**src/rtl/rc4_pkg.sv**
```systemverilog
// Shared state encoding and character-class constants for the decrypted-message checker.
package rc4_pkg;

   typedef enum logic [2:0] {
      ST_IDLE,
      ST_ADDR,
      ST_WAIT,
      ST_CHECK,
      ST_DONE
   } chk_state_e;

   localparam logic [7:0] CHAR_SPACE = 8'h20;
   localparam logic [7:0] CHAR_LOW_A = 8'h61;
   localparam logic [7:0] CHAR_LOW_Z = 8'h7A;

endpackage

```
**src/rtl/msg_char_classifier.sv**
```systemverilog
// Combinational byte classifier: a byte is legal when it is a space or a lowercase letter.
module msg_char_classifier
   import rc4_pkg::*;
(
   input  logic [7:0] char_i,
   output logic       legal_o
);

   assign legal_o = (char_i == CHAR_SPACE) ||
                    ((char_i >= CHAR_LOW_A) && (char_i <= CHAR_LOW_Z));

endmodule

```
**config.mk**
```make
export PLATFORM = asap7
export DESIGN_NAME = msg_char_classifier
export DESIGN_NICKNAME = d
export VERILOG_FILES = /design/src/rtl/rc4_pkg.sv /design/src/rtl/msg_char_classifier.sv
export SDC_FILE = /design/constraint.sdc
export NUM_CORES = 1
export LEC_CHECK = 0
export BUFFER_PORTS_ARGS = -buffer_cell BUFx2_ASAP7_75t_R
export CAP_MARGIN = 20
export CORE_AREA = 1.5 1.5 5.6 5.8
export CORNER = BC
export DETAILED_ROUTE_END_ITERATION = 10
export DIE_AREA = 0 0 7.1 7.3
export GPL_TIMING_DRIVEN = 0
export RECOVER_POWER = 100
export SYNTH_ARGS = -nofsm -noshare
export SYNTH_HDL_FRONTEND = slang
export SYNTH_SLANG_ARGS = --single-unit
```
**constraint.sdc**
```tcl
# times in ps, capacitances in fF
create_clock -name vclk -period 160
set_input_delay 32 -clock vclk [all_inputs]
set_output_delay 32 -clock vclk [all_outputs]
set_load 5 [all_outputs]
```
==> flow_metrics.env, run 1 <==
export IMPL_avgSynthCellArea_sq_um=0.0919
export IMPL_hold_buffers=0
export IMPL_power_internal_w=0.00000631
export IMPL_wl_m4_microns=8
export IMPL_dieArea_sq_um=51.8
export IMPL_timing_fmax_mhz=6350
export IMPL_place_gp_congestion=0.477
export IMPL_syn2layout_area_growth_pct=171
export IMPL_p_leak_nw=1.06
export IMPL_avgRoutedWirePerCell_microns=0.796
export IMPL_firstDrtPassIters=1
export IMPL_synth_comb_area_leader="simple AND/OR/NAND/NOR gates"
export IMPL_hpwl_microns=35.9
export IMPL_ys_warn_count=1
export IMPL_syn_num_nets=18
export IMPL_nFillCells=82
export IMPL_cp_slowest_cell="OR4x1"
export IMPL_n_antenna_cell=0
export IMPL_grt_pass1_vias=106
export IMPL_die_y_microns=7.30
export IMPL_synth_fa_ha_area_share_pct=0
export IMPL_stdcell_area_sq_um=2.49
export IMPL_path_cells="BUFx2 > OR3x1 > OR4x1 > AND4x2 > BUFx4f"
export IMPL_ys_seq_area_share_pct=0
export IMPL_outcome="completed"
export IMPL_wl_m2_microns=23
export IMPL_vias=138
export IMPL_wl_m3_microns=8
export IMPL_grt_start_max_net_pins=5
export IMPL_start_kind="primary input"
export IMPL_final_cells=49
export IMPL_yosysTopAreaCellShare_pct=25.4
export IMPL_syn_area_sq_um=0.919
export IMPL_crit_required_ps=128
export IMPL_finalCriticalPeriod_ps=158
export IMPL_setup_ws_ps=2.50
export IMPL_grt_pass1_wl_microns=52
export IMPL_place_inst=49
export IMPL_powerDensity_nw_per_um2=4480
export IMPL_port_buffers=9
export IMPL_p_comb_share_pct=100.0
export IMPL_power_share_switching_pct=43.6
export IMPL_synthTopCellsByArea="OA211x2, AND4x2, OAI21x1, OR4x1, INVx1"
export IMPL_tightest_slew_ps=15.1
export IMPL_finish_utilization_pct=15.2
export IMPL_cp_arrival_ps=126
export IMPL_maxCapViolations=0
export IMPL_synth_compound_area_share_pct=38.1
export IMPL_highest_layer="M4"
export IMPL_max_slew_margin_pct=95.3
export IMPL_hold_viol_final=0
export IMPL_initial_core_util_pct=5.60
export IMPL_nClkBuffers=0
export IMPL_cp_startpoint="char_i[1]"
export IMPL_drive_gt1_share_pct=63.2
export IMPL_min_path_type="in2out"
export IMPL_worst_ir_drop_vdd_uv=616
export IMPL_grtUsageTotal_pct=0.806
export IMPL_synthSimpleGateAreaFrac_pct=52.4
export IMPL_hp_start="char_i[1]"
export IMPL_power_frac_seq_pct=0
export IMPL_drc=0
export IMPL_grt_overflow_total=0
export IMPL_min_period_over_period_pct=98.4
export IMPL_ios=9
export IMPL_cp_max_fo=2
export IMPL_n_sequential_cell=0
export IMPL_drt_iter0_drc=0
export IMPL_synth_cells=10
export IMPL_dp_slack_ps=-1.26
export IMPL_grt_setup_unrepaired="false"
export IMPL_cts_setup_buffers=0
export IMPL_critPathKind="in2out"
export IMPL_routed_via_density=2.82
export IMPL_regArea_sq_um=0
export IMPL_synthTopCellsByCount="INVx1, OA211x2"
export IMPL_path_buf_inv=2
export IMPL_row_count=15
export IMPL_p_switching_w=0.00000487
export IMPL_setup_viol=0
export IMPL_die_width_microns=7.10
export IMPL_routed_wl_microns=39
export IMPL_drv_slew=0
export IMPL_crit_path_max_incr_delay_ps=27
export IMPL_synth_xor_area_share_pct=0
export IMPL_critPathTopFamily="simple AND/OR/NAND/NOR gates"
export IMPL_core_area_sq_um=16.4
export IMPL_synth_top_area_cell="OA211x2"
export IMPL_layout_nets=29
export IMPL_placement_cell_area_sq_um=2.45
export IMPL_end_kind="output port"
export IMPL_yosysUniqueCellTypes=8
export IMPL_p_clk_share_pct=0
export IMPL_detail_route_antenna_nets=0
final cells by class:
class	instances	area (sq um)	area share [%]
Inverter	2	0.0875	3.51
Timing Repair Buffer	9	0.700	28.1
Tap cell	30	0.875	35.1
Multi-Input combinational cell	8	0.831	33.3
layout by cell type (no fill, tap or decap):
cell type	n
OR3x1	1
INVx1	2
AND4x2	1
NAND2x1	1
OR4x1	1
OAI21x1	1
BUFx2	8
OA211x2	2
NOR2x1	1
BUFx4f	1
worst paths after layout:
path              cells past startpoint       to
setup / recovery                      5  legal_o
hold / removal                        4  legal_o
layer usage:
layer  track usage (%)  up-vias
M1                   -       56
M2                2.51       67
M3               0.631       15
M4               0.892        0
M5                   0        0
M6                   0        0
M7                   0        -
repair_timing:
item,4_1_cts,5_1_grt
pin swaps,0,1
endpoints found under the setup margin,1,1
gates resized for setup,1,1
per-stage QoR:
stage / hold slack (ps) / TNS [ps] / power (W)
finish: 108 / 0 / 0.0000112
global route: 110 / 0 / 0.0000116
CTS: 109 / 0 / 0.0000111
detailed placement: 111 / -1.26 / 0.0000109
global placement: 112 / -0.683 / 0.0000107
floorplan: 85.1 / 0 / 0.00000448
power groups by stage:
stage / Combinational, W / Sequential, W / Clock, W
4_1_cts: 0.0000111 / 0 / 0
3_5_place_dp: 0.0000109 / 0 / 0
3_3_place_gp: 0.0000107 / 0 / 0
6_report: 0.0000112 / 0 / 0
5_1_grt: 0.0000116 / 0 / 0
2_1_floorplan: 0.00000448 / 0 / 0
cells by family (layout without fill, tap and decap cells):
family / after synthesis / in the layout
AO/OA/AOI/OAI: 3 / 3
buffers and inverters: 2 / 11
AND/OR/NAND/NOR: 5 / 5
Note: power is estimated with default switching activity, not from simulation.
==> run 2: changes to the inputs <==
Clock period 160 ps to 130 ps, I/O delays scaled along.
==> run 2 against run 1 <==
Effect of this change:
- the run now ends with setup timing unresolved
- final cell count is 2.0% higher
- hold slack worse by 10 ps
- critical endpoint unchanged
- die area stayed put
- utilization is 2.8 points higher
- largest cell class is now non-clock buffers
==> flow_metrics.env, run 2 (synthesis results as in run 1) <==
export IMPL_nFillCells=81
export IMPL_regArea_sq_um=0
export IMPL_power_w=0.0000191
export IMPL_layout_common_cells="BUFx2, BUFx6f, OA211x2, INVx1, BUFx3"
export IMPL_drv_slew=0
export IMPL_grt_pass1_wl_microns=59
export IMPL_die_width_microns=7.10
export IMPL_p_leak_nw=1.60
export IMPL_hold_buffers=0
export IMPL_crit_path_max_incr_delay_ps=24
export IMPL_grt_start_max_net_pins=5
export IMPL_cp_arrival_ps=112
export IMPL_final_cells=50
export IMPL_power_internal_w=0.0000129
export IMPL_start_kind="primary input"
export IMPL_place_inst=49
export IMPL_min_period_over_period_pct=107
export IMPL_firstDrtPassIters=1
export IMPL_grt_pass1_vias=116
export IMPL_power_frac_seq_pct=0
export IMPL_grtUsageTotal_pct=0.905
export IMPL_min_path_type="in2out"
export IMPL_ios=9
export IMPL_p_clk_share_pct=0
export IMPL_cp_slowest_cell="OR4x1"
export IMPL_n_sequential_cell=0
export IMPL_drt_iter0_drc=0
export IMPL_grt_setup_unrepaired="true"
export IMPL_routed_wl_microns=42
export IMPL_drc=0
export IMPL_detail_route_antenna_nets=0
export IMPL_routed_via_density=2.76
export IMPL_cp_max_fo=2
export IMPL_crit_required_ps=104
export IMPL_dieArea_sq_um=51.8
export IMPL_placement_cell_area_sq_um=2.45
export IMPL_tns_ps=-8.47
export IMPL_syn2layout_area_growth_pct=222
export IMPL_p_switching_w=0.00000623
export IMPL_nClkBuffers=0
export IMPL_core_area_sq_um=16.4
export IMPL_power_share_switching_pct=32.6
export IMPL_critPathKind="in2out"
export IMPL_hold_viol_final=0
export IMPL_hpwl_microns=35.9
export IMPL_setup_viol=1
export IMPL_place_gp_congestion=0.477
export IMPL_vias=138
export IMPL_endpoint="legal_o"
export IMPL_die_y_microns=7.30
export IMPL_multi_input_area_sq_um=0.831
export IMPL_initial_core_util_pct=5.60
export IMPL_tightest_slew_ps=15.3
export IMPL_outcome="finished with violations"
export IMPL_timing_fmax_mhz=7220
export IMPL_maxCapViolations=0
export IMPL_violations="setup timing"
export IMPL_layout_nets=30
export IMPL_setup_ws_ps=-8.47
export IMPL_max_slew_margin_pct=95.2
export IMPL_powerDensity_nw_per_um2=6470
export IMPL_worst_ir_drop_vdd_uv=858
export IMPL_p_comb_share_pct=100.0
export IMPL_n_antenna_cell=0
export IMPL_cp_startpoint="char_i[1]"
export IMPL_end_kind="output port"
export IMPL_layout_commonest_cell="BUFx2"
export IMPL_drive_gt1_share_pct=65.0
export IMPL_port_buffers=9
export IMPL_stdcell_area_sq_um=2.96
export IMPL_grt_overflow_total=0
export IMPL_row_count=15
export IMPL_path_cells="BUFx12f > OR3x1 > OR4x1 > AND4x2 > BUFx6f"
export IMPL_finalCriticalPeriod_ps=138
export IMPL_avgRoutedWirePerCell_microns=0.840
run 2: changes by cell type in the layout (fill, tap and decap cells not counted), sizes merged:
cell,change
BUF,+1
run 2: power by group through the flow:
stage	sequential, W	combinational (W)	clock, W
after global placement	0	0.0000132	0
final	0	0.0000191	0
after detailed placement	0	0.0000134	0
after CTS	0	0.0000170	0
after global routing	0	0.0000198	0
after floorplan	0	0.00000551	0
run 2: area by class of cell:
class / instances / area share (%)
timing repair buffer: 10 / 39.4
tap: 30 / 29.6
multi-input combinational: 8 / 28.1
inverter: 2 / 2.96
run 2: how the worst min path moves through the flow:
stage               startpoint       to  cells past startpoint
floorplan            char_i[1]  legal_o                      2
global placement     char_i[1]  legal_o                      4
detailed placement   char_i[1]  legal_o                      4
CTS                  char_i[1]  legal_o                      4
global route         char_i[2]  legal_o                      4
finish               char_i[2]  legal_o                      4
run 2: worst max-delay path: cells and delay by family:
family / cells / cell delay, ps
and+or+nand+nor: 3 / 62
buffers and inverters: 2 / 23
run 2: what timing repair did:
item | in CTS | in global routing
hold endpoints to repair | 0 | 0
endpoints found under the setup margin | 1 | 1
gates resized for setup | 13 | 1
setup buffers | 0 | 1
pin swaps | 4 | 2
run 2: stage by stage:
stage	util [%]	hold slack [ps]	worst slack, ps
floorplan	-	73.1	9.27
global placement	14.9	99.6	-18.7
detailed placement	14.9	99.4	-19.3
CTS	16.8	94.2	-9.19
global route	18.0	99.6	-10.3
finish	18.0	97.9	-8.47
run 2: routing by layer:
metal  GRT usage, %  routed length (microns)
M2             2.86                       24
M3            0.757                        9
M4            0.892                        8
M5                0                        0
M6                0                        0
M7                0                        0
==> run 3: changes to the inputs <==
--- a/config.mk
+++ b/config.mk
@@ -8,8 +8,8 @@
 export BUFFER_PORTS_ARGS = -buffer_cell BUFx2_ASAP7_75t_R
 export CAP_MARGIN = 20
-export CORE_AREA = 1.5 1.5 5.6 5.8
+export CORE_AREA = 1 1 5.1 5.3
 export CORNER = BC
 export DETAILED_ROUTE_END_ITERATION = 10
-export DIE_AREA = 0 0 7.1 7.3
+export DIE_AREA = 0 0 6.1 6.3
 export GPL_TIMING_DRIVEN = 0
 export RECOVER_POWER = 100
==> constraint.sdc (replaced) <==
# times in ps, capacitances in fF
create_clock -name vclk -period 130
set_input_delay 26 -clock vclk [all_inputs]
set_output_delay 26 -clock vclk [all_outputs]
set_load 2 [all_outputs]
==> run 3 against run 2 <==
Effect of this change:
- the flow still finishes with violations (setup timing)
- maximum frequency rose by 2.2%
- sequential share of layout area is the same
- power decreased by 17%
- die area fell by 26%
- via count shrank 8.0%
- utilization shrank 1.6 points
- worst setup slack better by 3.0 ps
- wire length down 17%
- cell area shrank 8.9%
- count of clock-buffer cells in the layout unchanged
- global-route usage increased by 0.11 points
- combinational power shrank 17%
==> flow_metrics.env, run 3 (synthesis results as in run 1) <==
export IMPL_use_m4_pct=1.72
export IMPL_path_buf_inv=2
export IMPL_outcome="finished with violations"
export IMPL_powerDensity_nw_per_um2=5900
export IMPL_avgRoutedWirePerCell_microns=0.714
export IMPL_maxCapViolations=0
export IMPL_min_path_type="in2out"
export IMPL_worst_ir_drop_vdd_uv=806
export IMPL_cp_max_fo=2
export IMPL_hp_start="char_i[1]"
export IMPL_tns_ps=-5.47
export IMPL_nFillCells=81
export IMPL_wl_m4_microns=12
export IMPL_die_width_microns=6.10
export IMPL_grt_start_max_net_pins=5
export IMPL_dieArea_sq_um=38.4
export IMPL_cp_slowest_cell="OR4x1"
export IMPL_start_kind="primary input"
export IMPL_grt_pass1_vias=102
export IMPL_p_leak_nw=1.31
export IMPL_setup_ws_ps=-5.47
export IMPL_grt_pass1_wl_microns=51
export IMPL_routed_via_density=2.59
export IMPL_grt_overflow_total=0
export IMPL_timing_fmax_mhz=7380
export IMPL_n_sequential_cell=0
export IMPL_die_y_microns=6.30
export IMPL_core_area_sq_um=16.4
export IMPL_layout_nets=29
export IMPL_layout_common_cells="BUFx2, BUFx6f, OA211x2, INVx1, BUFx3"
export IMPL_end_kind="output port"
export IMPL_violations="setup timing"
export IMPL_grtUsageTotal_pct=1.02
export IMPL_tightest_slew_ps=14.9
export IMPL_drt_iter0_drc=4
export IMPL_path_cells="BUFx6f > OR3x1 > OR4x1 > AND4x2 > BUFx3"
export IMPL_cp_arrival_ps=109
export IMPL_layout_commonest_cell="BUFx2"
export IMPL_drc=0
export IMPL_vias=127
export IMPL_drive_gt1_share_pct=63.2
export IMPL_critPathKind="in2out"
export IMPL_ios=9
export IMPL_min_period_over_period_pct=104
export IMPL_stdcell_area_sq_um=2.70
export IMPL_initial_core_util_pct=5.60
export IMPL_routed_wl_microns=35
export IMPL_wl_m2_microns=14
export IMPL_hold_viol_final=0
export IMPL_syn2layout_area_growth_pct=194
export IMPL_hold_buffers=0
export IMPL_grtUsagem3_pct=0.814
export IMPL_n_antenna_cell=0
export IMPL_critPathTopFamily="simple AND/OR/NAND/NOR gates"
export IMPL_crit_required_ps=104
export IMPL_grt_setup_unrepaired="true"
export IMPL_port_buffers=9
export IMPL_whs_endpoint="legal_o"
export IMPL_drv_slew=0
export IMPL_regArea_sq_um=0
export IMPL_cp_depth=5
export IMPL_hpwl_microns=30.2
export IMPL_place_gp_congestion=0.481
export IMPL_nClkBuffers=0
export IMPL_place_inst=49
export IMPL_firstDrtPassIters=2
export IMPL_placement_cell_area_sq_um=2.45
export IMPL_use_m2_pct=2.85
export IMPL_wl_m3_microns=8
export IMPL_grt_busiest_layer="M2"
export IMPL_detail_route_antenna_nets=0
export IMPL_final_cells=49
export IMPL_max_slew_margin_pct=95.4
export IMPL_crit_path_max_incr_delay_ps=24
export IMPL_setup_viol=1
export IMPL_row_count=15
export IMPL_holdPathStages=4
export IMPL_finalCriticalPeriod_ps=135
export IMPL_cts_setup_buffers=0
[run 3: cell count changes in the layout (fill, tap and decap cells not counted), sizes merged]
cell / previous run / this run
BUF: 10 / 9
[run 3: per-stage QoR]
step                      total power [W]  util [%]  hold slack, ps  worst slack (ps)
after floorplan                0.00000502         -            69.1              13.4
after global routing            0.0000164      16.4            94.0             -8.08
after CTS                       0.0000160      16.4            93.1             -6.83
final                           0.0000159      16.4            92.9             -5.47
after detailed placement        0.0000129      14.9            95.4             -14.6
after global placement          0.0000127      14.9            95.3             -14.3
[run 3: layout make-up]
type,instances,area [sq um],area share (%)
Tap cell,30,0.875,32.4
Timing Repair Buffer,9,0.904,33.5
Multi-Input combinational cell,8,0.831,30.8
Inverter,2,0.0875,3.24
[run 3: worst max-delay path by stage]
| stage | start | to | slack (ps) |
|---|---|---|---|
| after floorplan | char_i[4] | legal_o | 13 |
| after global placement | char_i[1] | legal_o | -14 |
| after detailed placement | char_i[1] | legal_o | -15 |
| after CTS | char_i[4] | legal_o | -7 |
| after global routing | char_i[1] | legal_o | -8 |
| final | char_i[1] | legal_o | -5 |
[run 3: power by group]
group	leakage [nW]	internal (W)	switching [W]
registers	0	0	0
logic	1.31	0.0000104	0.00000550
clock network	0	0	0
[run 3: metal layers]
layer,part of all wire [%],vias up
M7,0,-
M6,0,0
M5,0,0
M4,34,0
M3,23,13
M2,40,58
M1,-,56
[run 3: timing repair]
item / CTS / global route
setup endpoints to repair: 1 / 1
pin swaps: 3 / 2
hold endpoints to repair: 0 / 0
gates resized for setup: 11 / 0
